`config.mk`:
```
export PLATFORM = ihp-sg13g2
export DESIGN_NAME = fetch_decode_stage
export DESIGN_NICKNAME = d
export VERILOG_FILES = /design/src/rtl/fetch_decode_stage.sv
export SDC_FILE = /design/constraint.sdc
export NUM_CORES = 1
export LEC_CHECK = 0
export ABC_CLOCK_PERIOD_IN_PS = 1600
export BUFFER_PORTS_ARGS = -buffer_cell sg13g2_buf_2
export CAP_MARGIN = 40
export CORE_MARGIN = 22
export CORE_UTILIZATION = 45
export DETAILED_ROUTE_END_ITERATION = 16
export PLACE_DENSITY_LB_ADDON = 0.2
export SLEW_MARGIN = 10
export SYNTH_ARGS = -nofsm -noshare
export SYNTH_HDL_FRONTEND = slang
export SYNTH_SLANG_ARGS = --single-unit
```
`constraint.sdc`:
```
create_clock -name clk -period 1.6 [get_ports clk]
set_input_delay 0.32 -clock clk [delete_from_list [all_inputs] [get_ports clk]]
set_output_delay 0.32 -clock clk [all_outputs]
set_load 0.02 [all_outputs]
```
`src/rtl/fetch_decode_stage.sv`:
```
// Byte-serial fetch/decode stage: assembles 16-bit instructions plus an
// optional inline data byte and presents a registered micro-op bundle.
module fetch_decode_stage #(
    parameter int WIDTH    = 16,
    parameter bit HI_FIRST = 1'b1
) (
    input  logic             clk,
    input  logic             rst,
    input  logic             flush,
    input  logic [7:0]       in_byte,
    input  logic             in_valid,
    output logic             in_ready,
    output logic             out_valid,
    input  logic             out_ready,
    output logic [15:0]      out_inst,
    output logic [11:0]      out_op,
    output logic [WIDTH-1:0] out_rhs,
    output logic             out_src_imm,
    output logic             out_src_ram,
    output logic [3:0]       out_cond,
    output logic             out_illegal
);

    typedef enum logic [1:0] {
        S_FIRST,
        S_SECOND,
        S_DATA
    } state_e;

    localparam int OP_NOP    = 0;
    localparam int OP_NOT    = 1;
    localparam int OP_OUTLO  = 2;
    localparam int OP_LOAD   = 3;
    localparam int OP_STORE  = 4;
    localparam int OP_ADD    = 5;
    localparam int OP_SUB    = 6;
    localparam int OP_AND    = 7;
    localparam int OP_OR     = 8;
    localparam int OP_XOR    = 9;
    localparam int OP_BRANCH = 10;
    localparam int OP_IF     = 11;

    state_e state_q, state_d;
    logic [7:0]  first_q, first_d;
    logic [15:0] inst_q, inst_d;

    logic             valid_q, valid_d;
    logic [15:0]      oinst_q, oinst_d;
    logic [11:0]      op_q, op_d;
    logic [WIDTH-1:0] rhs_q, rhs_d;
    logic             imm_q, imm_d;
    logic             ram_q, ram_d;
    logic [3:0]       cond_q, cond_d;
    logic             ill_q, ill_d;

    logic [15:0]      asm_inst;
    logic [15:0]      dec_inst;
    logic [4:0]       opc;
    logic [2:0]       src;
    logic [7:0]       imm8;
    logic             alu;
    logic [11:0]      dec_op;
    logic [WIDTH-1:0] dec_rhs;
    logic             dec_imm;
    logic             dec_ram;
    logic [3:0]       dec_cond;
    logic             dec_ill;
    logic             dec_need;
    logic             xfer;
    logic             load;

    assign asm_inst = HI_FIRST ? {first_q, in_byte} : {in_byte, first_q};

    // In DATA the instruction word is already latched; in_byte is the data.
    always_comb begin
        dec_inst = (state_q == S_DATA) ? inst_q : asm_inst;
        opc      = dec_inst[15:11];
        src      = dec_inst[10:8];
        imm8     = dec_inst[7:0];
        alu      = 1'b0;
        dec_op   = '0;
        dec_rhs  = '0;
        dec_imm  = 1'b0;
        dec_ram  = 1'b0;
        dec_cond = '0;
        dec_ill  = 1'b0;
        dec_need = 1'b0;

        if (!opc[4]) begin
            case (dec_inst[15:8])
                8'h00:   dec_op[OP_NOP]   = 1'b1;
                8'h07:   dec_op[OP_NOT]   = 1'b1;
                8'h08:   dec_op[OP_OUTLO] = 1'b1;
                default: dec_ill          = 1'b1;
            endcase
        end else begin
            case (opc)
                5'b10000: begin dec_op[OP_LOAD]  = 1'b1; alu = 1'b1; end
                5'b10001: begin dec_op[OP_ADD]   = 1'b1; alu = 1'b1; end
                5'b10010: begin dec_op[OP_STORE] = 1'b1; alu = 1'b1; end
                5'b10011: begin dec_op[OP_SUB]   = 1'b1; alu = 1'b1; end
                5'b10100: begin dec_op[OP_AND]   = 1'b1; alu = 1'b1; end
                5'b10101: begin dec_op[OP_OR]    = 1'b1; alu = 1'b1; end
                5'b10110: begin dec_op[OP_XOR]   = 1'b1; alu = 1'b1; end
                5'b11000: begin
                    dec_op[OP_BRANCH] = 1'b1;
                    dec_rhs = {{(WIDTH-11){dec_inst[10]}}, dec_inst[10:0]};
                end
                5'b11110: begin
                    dec_op[OP_IF] = 1'b1;
                    case (dec_inst[10:0])
                        11'h000: dec_cond = 4'b0001;
                        11'h001: dec_cond = 4'b0010;
                        11'h010: dec_cond = 4'b0100;
                        11'h011: dec_cond = 4'b1000;
                        default: dec_ill  = 1'b1;
                    endcase
                end
                default: dec_ill = 1'b1;
            endcase
        end

        if (alu) begin
            case (src)
                3'b000: begin
                    dec_rhs[7:0] = imm8;
                    dec_imm      = 1'b1;
                end
                3'b001: begin
                    dec_rhs[15:8] = imm8;
                    dec_imm       = 1'b1;
                end
                3'b010: begin
                    dec_rhs[7:0] = in_byte;
                    dec_imm      = 1'b1;
                    dec_need     = 1'b1;
                end
                3'b011: begin
                    dec_rhs[15:8] = in_byte;
                    dec_imm       = 1'b1;
                    dec_need      = 1'b1;
                end
                3'b100: begin
                    dec_rhs[7:0] = imm8;
                    dec_ram      = 1'b1;
                end
                default: dec_ill = 1'b1;
            endcase
        end

        // Illegal encodings travel as an empty bundle and never pull data.
        if (dec_ill) begin
            dec_op   = '0;
            dec_rhs  = '0;
            dec_imm  = 1'b0;
            dec_ram  = 1'b0;
            dec_cond = '0;
            dec_need = 1'b0;
        end
    end

    always_comb begin
        in_ready = 1'b0;
        if (!rst && !flush) begin
            if (state_q == S_FIRST) in_ready = 1'b1;
            else                    in_ready = !valid_q || out_ready;
        end
    end

    assign xfer = in_valid && in_ready;

    always_comb begin
        state_d = state_q;
        first_d = first_q;
        inst_d  = inst_q;
        load    = 1'b0;
        case (state_q)
            S_FIRST: begin
                if (xfer) begin
                    first_d = in_byte;
                    state_d = S_SECOND;
                end
            end
            S_SECOND: begin
                if (xfer) begin
                    inst_d = asm_inst;
                    if (dec_need) begin
                        state_d = S_DATA;
                    end else begin
                        load    = 1'b1;
                        state_d = S_FIRST;
                    end
                end
            end
            S_DATA: begin
                if (xfer) begin
                    load    = 1'b1;
                    state_d = S_FIRST;
                end
            end
            default: state_d = S_FIRST;
        endcase
        if (flush) state_d = S_FIRST;
    end

    always_comb begin
        valid_d = valid_q && !out_ready;
        oinst_d = oinst_q;
        op_d    = op_q;
        rhs_d   = rhs_q;
        imm_d   = imm_q;
        ram_d   = ram_q;
        cond_d  = cond_q;
        ill_d   = ill_q;
        if (load) begin
            valid_d = 1'b1;
            oinst_d = dec_inst;
            op_d    = dec_op;
            rhs_d   = dec_rhs;
            imm_d   = dec_imm;
            ram_d   = dec_ram;
            cond_d  = dec_cond;
            ill_d   = dec_ill;
        end
        if (flush) valid_d = 1'b0;
    end

    always_ff @(posedge clk) begin
        if (rst) begin
            state_q <= S_FIRST;
            first_q <= '0;
            inst_q  <= '0;
            valid_q <= 1'b0;
            oinst_q <= '0;
            op_q    <= '0;
            rhs_q   <= '0;
            imm_q   <= 1'b0;
            ram_q   <= 1'b0;
            cond_q  <= '0;
            ill_q   <= 1'b0;
        end else begin
            state_q <= state_d;
            first_q <= first_d;
            inst_q  <= inst_d;
            valid_q <= valid_d;
            oinst_q <= oinst_d;
            op_q    <= op_d;
            rhs_q   <= rhs_d;
            imm_q   <= imm_d;
            ram_q   <= ram_d;
            cond_q  <= cond_d;
            ill_q   <= ill_d;
        end
    end

    assign out_valid   = valid_q;
    assign out_inst    = oinst_q;
    assign out_op      = op_q;
    assign out_rhs     = rhs_q;
    assign out_src_imm = imm_q;
    assign out_src_ram = ram_q;
    assign out_cond    = cond_q;
    assign out_illegal = ill_q;

endmodule

```
==> results.md, run 1 <==
Finish:
- Registers take 0.00382 sq mm.
- In the final layout, the multi-input gates occupy 0.00339 sq mm.
- The growth of design area from synthesis to finish is 21.8%.
- At the end of the flow the core is filled with cells to 0.560.
- The net count reported at finish is 664.
- The share of post-route cells with drive strength above 1 is 0.172.
- The number of inserted filler cells in the final layout is 971.
- The number of diodes is 0.

Floorplanning:
- The initial core utilization is 0.460.
- The total area inside the core boundary comes to 0.0168 sq mm.
- The area of the die is 0.0306 sq mm.
- The die is 175 um tall.
- 66 I/O pins were placed.
- The floorplan step set the die width to 175 um.
- The number of cell rows is 34.
- The design received a total of 0 well taps at floorplan.

Critical path:
- STA classifies the critical path startpoint as a flip-flop.
- Together, buffers and inverters on the worst path number 2.
- The worst reg-to-reg setup slack is 0.07 ns.
- The endpoint identified for the worst register-to-register timing path is out_cond[2].
- The critical path crosses 8 cells after its start point.
- Walking the worst path, the cells encountered are nand2b_2, buf_1, buf_2, mux2_1, or4_1, nor3_2, nand3_1, a21oi_1.
- The largest individual stage delay along the critical path comes from the cell sg13g2_or4_1.
- The startpoint of the lowest-slack register-to-register path is state_q[0].
- The family with the most delay on the worst path is simple AND/OR/NAND/NOR gates.
- STA puts the critical path data required time at 1.80 ns.
- At the worst endpoint, the arrival time is 1.73 ns.
- The critical-path maximum fanout is 5.
- The depth of the worst register-to-register path is 8.
- The critical path is of the reg2reg type.
- The delay of the slowest critical-path stage is 0.28 ns.
- STA classifies the critical path endpoint as a flip-flop.

Route:
- The number of vias after detailed routing is 3800.
- The detailed router's first-iteration violation count is 190.
- Dividing the detail-routed via count by the number of cells gives 5.84.
- The routed length per instance is 26.4 um.
- The post-detailed-route DRC marker count is 0.
- The final wirelength is 17.2 mm.
- The count of TritonRoute iterations in the first routing pass is 4.
- The detail route stage leaves a number of antenna-violating nets equal to 0.

Run status:
- The run finished, with violations left.
- The checks that failed: max-fanout violations.

Run:
- Max-cap violations in this run came to 0.

Yosys:
- By area the synthesized netlist is led by sg13g2_dfrbpq_1 50%, sg13g2_mux2_1 7.1%, sg13g2_nand2_1 5.5%.
- Of all cell types, the one taking the most synthesized area is sg13g2_dfrbpq_1.
- For this run, the number of Yosys warnings is 1.
- The total standard cell area after synthesis is 0.00772 sq mm.
- For this run, the register share of the synthesized area comes to 0.495.
- Synthesis inferred 78 register bits.
- Synthesis produced 467 cells.
- The average instance in the mapped netlist occupies 16.5 sq um.
- The share of synthesized area in the top cell type comes to 0.495.
- The count of different cell masters after synthesis is 34.

Worst hold path:
- The worst hold path passes through 3 cells.
- The class of the tightest hold or removal check is in2reg.
- The terminating pin of the worst hold path is inst_q[7].
- The startpoint identified for the worst hold timing path is in_byte[7].

STA:
- For the pin with the worst max-slew slack, the measured transition is 0.255 ns.
- In this run the tightest slew margin relative to its limit is 0.898.
- The final max-slew violation count was 0.
- The routed design could run at a clock period as short as 1.53 ns.
- Derived from the worst setup path, the maximum achievable clock frequency is 0.654 GHz.
- Across the routed clock network, the largest skew measured is 0.00552 ns.
- The final count of negative-setup-slack endpoints is 0.
- The total count of hold-check failures in the final report was 0.
- The number of max-fanout violations in the final report came to 1.
- The period utilization is 0.956.
- Once routing completed, OpenROAD measured the worst setup slack at 0.0698 ns.

Placed design:
- Routability-driven placement finished with a final weighted congestion of 0.530.
- During placement, the flow inserted port buffers numbering 65.
- Timing analysis after detailed placement gives a worst setup slack of -0.0210 ns.
- Detailed placement finished with a half-perimeter wire length of 13.6 mm.

Clock tree:
- The buffer type at the clock tree root is sg13g2_buf_4.
- The register clock-pin slew on the reported worst setup and hold paths is 0.03 ns.
- The number of H-tree branching levels is 4.
- The total of hold buffers inserted after clock tree synthesis is 0.
- TritonCTS built the clock tree.
- Counting every sink on the clock net gives 78.
- Counting the buffers created by CTS gives 17.
- The maximum number of buffers from clock root to sink is 2.
- The later pin in the worst-skew pair is clocked with a latency of 0.33 ns.

Global routing:
- For this run, the total global-route usage over all layers was measured as 0.0771.
- The maximum number of pins on one net before global-route repair is 17.
- The first-pass GRT wire length is 26.6 mm.
- The initial antenna violation count is 0.
- The global route total overflow is 0.
- The via count of the first global-routing pass is 3943.

Pwr:
- Dividing total power by cell area gives a power density of 441 mW/mm^2.
- The leakage component of the power is 495 nW.
- The worst vdd rail ir drop is 0.0112 V.
## kinds of logic after synthesis
group | Yosys count | share of synthesized area
compound gates | 81 | 0.116
simple gates | 221 | 0.251
xor+xnor | 1 | 0.00188
other cells | 1 | 0.000940
buf+inv | 55 | 0.0646
mux | 30 | 0.0705
flops | 78 | 0.495
## repair_timing
| action | CTS | global route |
|---|---|---|
| setup buffers | 3 | 3 |
| setup endpoints to repair | 3 | 39 |
| resized for setup | 0 | 3 |
| pin swaps | 1 | 3 |
## sequential cells by signal (all words and copies together) (netlist names), 2 cells and up
name,cells
out_op,12
inst_q,16
out_cond,4
first_q,8
state_q,2
out_inst,16
out_rhs,16
## synth_stat cells
master and instances:
sg13g2_buf_4 4, sg13g2_nand2b_2 1, sg13g2_a21oi_2 3, sg13g2_o21ai_1 7, sg13g2_or2_1 11, sg13g2_nor3_2 3, sg13g2_nor2_2 1, sg13g2_inv_1 15
sg13g2_nor4_2 2, sg13g2_nor2b_1 15, sg13g2_nor3_1 28, sg13g2_or3_1 3, sg13g2_dfrbpq_1 78, sg13g2_nand3b_1 8, sg13g2_a221oi_1 19, sg13g2_xnor2_1 1
sg13g2_nand3_1 11, sg13g2_nor2_1 47, sg13g2_mux2_1 30, sg13g2_a22oi_1 8, sg13g2_buf_2 9, sg13g2_and2_1 8, sg13g2_nor4_1 2, sg13g2_or4_1 3
sg13g2_and3_1 1, sg13g2_nand2b_1 13, sg13g2_nand2_1 59, sg13g2_tiehi 1, sg13g2_a21o_1 5, sg13g2_a21o_2 1, sg13g2_buf_1 22, sg13g2_buf_8 5
sg13g2_nand4_1 5, sg13g2_a21oi_1 38
## layer usage
metal	up-vias	routed length (um)	GRT usage
Metal1	1962	-	-
Metal2	1745	8630	0.186
Metal3	93	7810	0.126
Metal4	0	752	0.00400
Metal5	-	0	0
## report_power, final
| part | internal [W] | switching, W |
|---|---|---|
| sequential | 0.00266 | 0.0000121 |
| combinational | 0.0000735 | 0.000129 |
| clock | 0.000756 | 0.000511 |
## placed cells by master (no fill, tap or decap), drive strengths merged, types with 3 or more instances in the layout
cell / netlist / final
nor2b: 15 / 15
nor4: 4 / 4
nand4: 5 / 5
mux2: 30 / 30
nor2: 48 / 48
nand3b: 8 / 8
a21o: 6 / 6
and2: 8 / 8
or2: 11 / 11
a22oi: 8 / 8
dfrbpq: 78 / 78
buf: 40 / 145
a221oi: 19 / 19
inv: 15 / 17
nand2b: 14 / 14
a21oi: 41 / 41
or3: 3 / 3
o21ai: 7 / 7
nor3: 31 / 31
nand2: 59 / 59
or4: 3 / 3
tiehi: 1 / 78
nand3: 11 / 11
## tightest hold or removal path, delay by kind of cell
| family | cells | cell delay, ns |
|---|---|---|
| compound gates | 1 | 0.05 |
| buf+inv | 1 | 0.10 |
| simple gates | 1 | 0.05 |
## worst max-delay path by stage
stage | startpoint | endpoint | slack [ns]
final | state_q[0] | out_cond[2] | 0.07
after global routing | state_q[0] | out_illegal | -0.01
after CTS | state_q[0] | out_op[9] | 0.04
after detailed placement | state_q[0] | out_op[9] | -0.02
after global placement | state_q[0] | out_op[8] | -0.001
after floorplan | rst | out_op[7] | 0.15
## through the flow
step	area, sq um	setup TNS, ns	hold WS [ns]	power (W)	std cells
after floorplan	8280	0	0.277	0.00283	544
after global placement	8940	-0.000968	0.283	0.00290	626
after detailed placement	8940	-0.0283	0.287	0.00290	626
after CTS	9370	0	0.215	0.00417	648
after global routing	9400	-0.0127	0.213	0.00427	651
final	9400	0	0.231	0.00415	651
## final cells by class
type,count,area share
tie,78,0.0602
timing repair buffer,128,0.120
sequential,78,0.407
clock buffer,17,0.0417
clock inverter,2,0.00116
inverter,15,0.00869
multi-input combinational,333,0.361
Note: power is estimated with default switching activity, not from simulation.
==> inputs of run 2 (changes only) <==
--- a/config.mk
+++ b/config.mk
@@ -8,6 +8,7 @@
 export ABC_CLOCK_PERIOD_IN_PS = 1600
 export BUFFER_PORTS_ARGS = -buffer_cell sg13g2_buf_2
 export CAP_MARGIN = 40
+export CORE_ASPECT_RATIO = 0.75
 export CORE_MARGIN = 22
 export CORE_UTILIZATION = 45
 export DETAILED_ROUTE_END_ITERATION = 16
==> run 2 against run 1 <==
The run still ends with max-fanout violations unresolved; clock power rose by 69%; critical path depth unchanged; first-iteration DRC count decreased by 12%; non-clock buffer count up 19; fmax is 3.3% lower; combinational power rose by 4%; clock skew increased by 0.0026 ns; critical path type unchanged; critical endpoint is now out_rhs[4]; largest cell class unchanged.
==> results.md, run 2 (synthesized netlist as in run 1, its figures left out) <==
Finish:
- The share of post-route cells with drive strength above 1 is 0.166.
- The library cells used most frequently in the layout, excluding fill and tap cells, are 78 x sg13g2_tiehi, 77 x sg13g2_dfrbpq_1, 72 x sg13g2_buf_2, 68 x sg13g2_buf_1, 59 x sg13g2_nand2_1.
- The net count reported at finish is 683.
- The repair_antennas step left the layout with diodes totalling 0.
- In the final layout, the multi-input gates occupy 0.00341 sq mm.
- The growth of design area from synthesis to finish is 28.8%.
- Leaving out fill and tap cells, the most frequent cell in the layout is sg13g2_tiehi.
- The sequential cells in the finished layout cover a total of 0.00382 sq mm.
- The number of inserted filler cells in the final layout is 895.

STA:
- The final worst slack is 0.0168 ns.
- Clock skew on the completed layout was measured at 0.00812 ns.
- The final count of negative-setup-slack endpoints is 0.
- The setup total negative slack is 0 ns.
- The number of max-fanout violations in the final report is 1.
- The total count of hold-check failures in the final report is 0.
- The transition time at the pin with the least slew margin is 0.289 ns.
- The final max-slew violation count is 0.
- The headroom to the max-slew limit is 0.885.
- For this run, the top clock speed supported by timing is 0.632 GHz.
- The period utilization is 0.990.
- The shortest clock period the worst path allows after layout is 1.58 ns.

Route:
- The number of vias after detailed routing is 3920.
- After detailed routing, the average wire length per cell comes to 27.1 um.
- Once detail routing completed, the nets flagged for antenna violations numbered 0.
- Before antenna repair, the detailed router went through 4 iterations.
- The final wirelength is 18.1 mm.
- The via density per instance is 5.85.
- The detailed router finished its first iteration with 167 violations.
- The post-detailed-route DRC marker count is 0.

Floorplanning:
- The number of well taps is 0.
- Row generation in the floorplan step produced 29 rows.
- The y dimension of the die is 157 um.
- The area of the die is 0.0307 sq mm.
- The core region is 0.0165 sq mm.
- The top-level I/O count is 66.
- For this configuration, the core starts out at a cell density of 0.467.
- The die boundary width is 195 um.

Critical path:
- Of all nets on the critical path, the largest fanout is 8.
- The worst setup path is captured at a flip-flop.
- The data arrival time at the worst-slack endpoint is 1.74 ns.
- The slowest stage of the critical path belongs to the cell sg13g2_and2_1.
- The critical path launch point type is a flip-flop.
- The worst endpoint required time is 1.76 ns.
- The cell type with the highest occurrence count on the critical path is sg13g2_a221oi_1.
- Walking the worst path, the cells encountered are nor2b_2, buf_8, nand3b_1, buf_1, a221oi_1, and2_1, a221oi_1, nor3_1.
- The delay of the slowest critical-path stage is 0.25 ns.
- The setup path with the least slack is of type reg2reg.

Clock tree:
- The maximum number of buffers from clock root to sink is 2.
- The root buffer cell chosen for the clock tree is sg13g2_buf_8.
- TritonCTS built the clock tree.
- After clock tree synthesis, the clock-pin slew on the worst setup and hold paths is 0.03 ns.
- TritonCTS created 17 clock buffers.
- The clock insertion delay at the later pin of the skew report is 0.30 ns.
- In this run the number of H-tree levels came out at 4.
- The clock sink total is 78.

Global routing:
- For this run, the total global-route usage over all layers was measured as 0.0795.
- The maximum number of pins on one net before global-route repair is 17.
- The via count of the first global-routing pass is 4097.
- The first-pass GRT wire length is 27.6 mm.
- Global routing finished with a remaining overflow of 0.
- The initial antenna violation count is 0.

Run:
- Max-cap violations in this run came to 0.

Placed design:
- At the placement stage, the worst setup path has a slack of 0.0431 ns.
- The congestion estimate from routability-driven global placement came to 0.565.
- The placed wire-length estimate is 14.4 mm.
- The number of buffers added on ports is 65.

Pwr:
- Dividing total power by cell area gives a power density of 506 mW/mm^2.
- In this run the power spent charging and discharging nets is 0.000784 W.
- For this design the static power due to leakage is 463 nW.
- After layout, the design draws a total of 0.00503 W.
- Of the total power, registers draw 0.533.
- The share of total power dissipated in the clock network is 0.425.
- The worst vdd rail ir drop is 0.00695 V.
- Of the total power, the share spent switching nets is 0.156.
- The internal power consumption is 0.00424 W.
- The share of total power dissipated in combinational logic is 0.042.

Run status:
- The final reports fail on max-fanout violations.
- The flow ran to the end, but the final reports show violations.

Worst hold path:
- The class of the tightest hold or removal check is in2reg.
[run 2: cell types whose count changed in the layout (fill, tap and decap cells not counted), moves of 2 or more]
cell           delta
sg13g2_buf_8     -12
sg13g2_buf_1     +22
sg13g2_buf_2      -5
sg13g2_buf_4      -2
sg13g2_buf_16    +16
[run 2: final timing paths]
| kind | startpoint | to | slack (ns) | depth (start not counted) |
|---|---|---|---|---|
| worst min-delay path | in_byte[7] | inst_q[7] | 0.25 | 3 |
| worst max-delay path | state_q[1] | out_rhs[4] | 0.02 | 8 |
| worst min register to register | out_src_imm | out_src_imm | 0.29 | 2 |
| worst max register to register | state_q[1] | out_rhs[4] | 0.02 | 8 |
[run 2: layout make-up]
class / instances / area share
flip-flops and latches: 78 / 0.385
inverters: 15 / 0.00821
multi-input cells: 333 / 0.343
tie cells: 78 / 0.0569
clock inverters: 2 / 0.00110
clock buffers: 17 / 0.0754
repair buffers: 147 / 0.131
[run 2: metal layers]
layer,GRT usage,part of all wire,up-vias,wire length (um)
Metal1,-,-,1995,-
Metal2,0.198,0.50,1798,9140
Metal3,0.128,0.45,122,8240
Metal4,0.00225,0.041,5,737
Metal5,0,0.0013,-,24
[run 2: power by group through the flow]
stage	logic, W	clock network [W]	registers, W
2_1_floorplan	0.000124	0	0.00271
3_3_place_gp	0.000199	0	0.00270
3_5_place_dp	0.000201	0	0.00270
4_1_cts	0.000202	0.00217	0.00268
5_1_grt	0.000229	0.00225	0.00268
6_report	0.000211	0.00214	0.00268
[run 2: critical path, delay by kind of cell, from the launching register on]
kind / cells / cell delay, ns
AO/OA/AOI/OAI: 2 / 0.37
buffers and inverters: 2 / 0.22
flip-flops: 1 / 0.20
AND/OR/NAND/NOR: 4 / 0.68
[run 2: stage by stage]
stage	instances	utilization	hold slack, ns	instance area [sq um]
4_1_cts	660	0.596	0.229	9850
3_3_place_gp	641	0.550	0.285	9090
5_1_grt	670	0.602	0.227	9940
6_report	670	0.602	0.247	9940
3_5_place_dp	641	0.550	0.289	9090
2_1_floorplan	544	-	0.277	8280
[run 2: timing repair]
action	CTS	global route
setup endpoints to repair	0	42
endpoints found under the hold margin	0	0
setup buffers	0	10
hold buffers	0	0
gates resized for setup	0	5
==> inputs of run 3 (changes only) <==
--- a/config.mk
+++ b/config.mk
@@ -13,6 +13,7 @@
 export CORE_UTILIZATION = 45
 export DETAILED_ROUTE_END_ITERATION = 16
 export PLACE_DENSITY_LB_ADDON = 0.2
+export SETUP_SLACK_MARGIN = 0.5
 export SLEW_MARGIN = 10
 export SYNTH_ARGS = -nofsm -noshare
 export SYNTH_HDL_FRONTEND = slang
==> constraint.sdc (replaced) <==
create_clock -name clk -period 1.6 [get_ports clk]
set_input_delay 0 -clock clk [delete_from_list [all_inputs] [get_ports clk]]
set_output_delay 0 -clock clk [all_outputs]
set_load 0.02 [all_outputs]
==> run 3 against run 2 <==
The flow still finishes with violations (max-fanout violations); clock skew decreased by 0.0050 ns; final area rose by 11%; worst hold slack worse by 0.20 ns; sequential share of layout area decreased by 3.8 points; via count grew 3.9%; total power increased by 3.6%; critical path depth stayed put; register-to-register slack better by 0.10 ns; die area unchanged; clock power is 6% higher; sequential power about the same; critical path type unchanged; largest power group unchanged.
==> results.md, run 3 (synthesized netlist as in run 1, its figures left out) <==
Clock tree:
- Counting along the longest clock path gives a buffer depth of 2.
- TritonCTS built the clock tree.
- The clock insertion delay at the later pin of the skew report is 0.30 ns.
- The register clock-pin slew on the reported worst setup and hold paths is 0.03 ns.
- The buffer type at the clock tree root is sg13g2_buf_8.
- Clock tree synthesis found a total of 78 sinks.
- The number of clock buffers added by TritonCTS is 17.
- The number of H-tree branching levels is 4.

Route:
- The routed length per instance is 26.9 um.
- The routed design has 19.0 mm of wire.
- The number of vias after detailed routing is 4071.
- Before antenna repair, the detailed router went through 4 iterations.
- In the routed design, unresolved DRC markers number 0.
- Once detail routing completed, the nets flagged for antenna violations numbered 0.
- In this run, the number of DRC markers left after iteration 0 of detailed routing was 293.
- The via density per instance is 5.78.

Run status:
- The checks that failed: max-fanout violations.
- The flow ran to the end, but the final reports show violations.

STA:
- Setup violations remaining at the end of the flow were counted as 0.
- The worst pin sits at a relative slew slack of 0.893.
- In the finished design, the share of the clock period the worst path needs comes to 0.926.
- The number of max-fanout violations in the final report was 1.
- For the final database, setup skew stands at 0.00316 ns.
- Derived from the worst setup path, the maximum achievable clock frequency is 0.675 GHz.
- The total count of hold-check failures in the final report came to 0.
- Across all hold checks on the routed design, the worst slack comes to 0.0436 ns.
- Summed over all failing endpoints, the final setup total negative slack is 0 ns.
- Setup repair after global routing could not meet its margin everywhere.
- The shortest clock period the worst path allows after layout is 1.48 ns.
- The transition time at the pin with the least slew margin is 0.268 ns.
- The final max-slew violation count was 0.

Finish:
- 0 antenna diodes ended up in the layout.
- In the final layout, the share of cells above drive strength 1 is 0.277.
- Once layout is complete, the utilization of the core stands at 0.668.
- The library cell used most frequently in the layout, excluding fill and tap cells, is sg13g2_tiehi.
- The net count reported at finish is 704.
- The non-filler instance count after layout is 704.
- The number of inserted filler cells in the final layout is 759.
- The area growth from synthesis to layout is 42.9%.
- In the layout the commonest cells are 78 x sg13g2_tiehi, 75 x sg13g2_dfrbpq_1, 73 x sg13g2_buf_2, 60 x sg13g2_buf_1, 48 x sg13g2_nand2_1.

Floorplanning:
- The number of well taps is 0.
- During I/O placement, the number of pins put on the boundary was 66.
- For this configuration, the core starts out at a cell density of 0.467.
- The number of cell rows is 29.
- The die covers 0.0307 sq mm.
- The die is 157 um tall.
- The standard cell core area is 0.0165 sq mm.
- The die boundary width is 195 um.

Critical path:
- The worst reg-to-reg setup slack is 0.12 ns.
- The start-to-end type of the worst setup path is reg2reg.
- The total buffers and inverters traversed by the critical path is 2.
- The family with the most delay on the worst path is compound AO/OA/AOI/OAI gates.
- The worst endpoint required time is 1.76 ns.
- Data arrives at the worst endpoint at 1.64 ns.
- The delay of the slowest critical-path stage is 0.22 ns.
- The critical-path maximum fanout is 8.
- Traced cell by cell, the critical path runs through nand2b_2, mux2_1, a22oi_1, a21o_2, buf_8, buf_1, a21oi_2, a221oi_1.
- The worst setup path is launched from a flip-flop.
- The slowest cell on the critical path is sg13g2_a22oi_1.
- STA classifies the critical path endpoint as a flip-flop.

Placed design:
- The placed wire-length estimate is 13.6 mm.
- The number of cells after detailed placement is 622.
- During placement, the flow inserted port buffers numbering 65.
- The weighted congestion reported at the end of routability-driven placement is 0.523.

Pwr:
- Summing internal, switching and leakage power gives 0.00521 W.
- Dividing total power by cell area gives a power density of 472 mW/mm^2.
- The worst vdd rail ir drop is 0.00930 V.
- In this run the static leakage power is 437 nW.

Run:
- Max-cap violations in this run came to 0.

Worst hold path:
- The class of the tightest hold or removal check is in2reg.

Global routing:
- The first global-routing pass estimated 28.2 mm of wire.
- For this run the aggregate overflow at the end of global routing stands at 0.
- The maximum number of pins on one net before global-route repair is 17.
- The initial antenna violation count was 0.
- Across every metal layer, demand over resource in global routing totals 0.0814.
- The via count of the first global-routing pass was 4138.
==> run 3: changes by cell type in the layout (fill, tap and decap cells not counted), moves of 12 or more <==
cell / before / now
sg13g2_a21oi_1: 37 / 25
sg13g2_nor2_2: 1 / 14
sg13g2_buf_8: 7 / 24
sg13g2_a21oi_2: 4 / 16
sg13g2_dlygate4sd3_1: 0 / 14
sg13g2_nor2_1: 47 / 34
==> run 3: through the flow <==
step | area [sq um] | setup WS, ns
global placement | 8870 | 0.103
global route | 11000 | 0.0793
CTS | 10500 | 0.241
floorplan | 8340 | 0.330
detailed placement | 8870 | 0.0708
finish | 11000 | 0.118
==> run 3: report_power, final <==
part           internal (W)  switching [W]
Clock               0.00159       0.000684
Combinational      0.000109       0.000145
Sequential          0.00267      0.0000120
Total               0.00437       0.000841
==> run 3: per-layer routing <==
metal / global-route usage / wire, um
Metal5: 0 / 98
Metal2: 0.203 / 9750
Metal4: 0.00450 / 848
Metal3: 0.129 / 8260
==> run 3: final timing paths <==
check | from | end | depth (start not counted)
max reg2reg | state_q[0] | out_rhs[8] | 8
min | in_valid | inst_q[0] | 5
min reg2reg | state_q[1] | state_q[0] | 1
max | state_q[0] | out_rhs[8] | 8
==> run 3: cell type report <==
cell class,instances,area (sq um),area share
flip-flops and latches,78,3830,0.347
clock inverters,2,10.9,0.000987
repair buffers,168,2060,0.187
tie cells,78,566,0.0513
inverters,15,81.6,0.00740
clock buffers,30,844,0.0765
multi-input cells,333,3640,0.330
==> run 3: tightest hold or removal path: stages <==
cell and delay [ns]:
sg13g2_buf_2 0.07, sg13g2_nand2_2 0.05, sg13g2_nor2_2 0.07, sg13g2_nand2_1 0.05, sg13g2_a21oi_1 0.06
==> run 3: timing repair <==
item	4_1_cts	5_1_grt
hold buffers	14	0
hold endpoints to repair	19	0
setup buffers	20	16
resized for setup	78	58
pin swaps	49	31
setup endpoints to repair	69	69
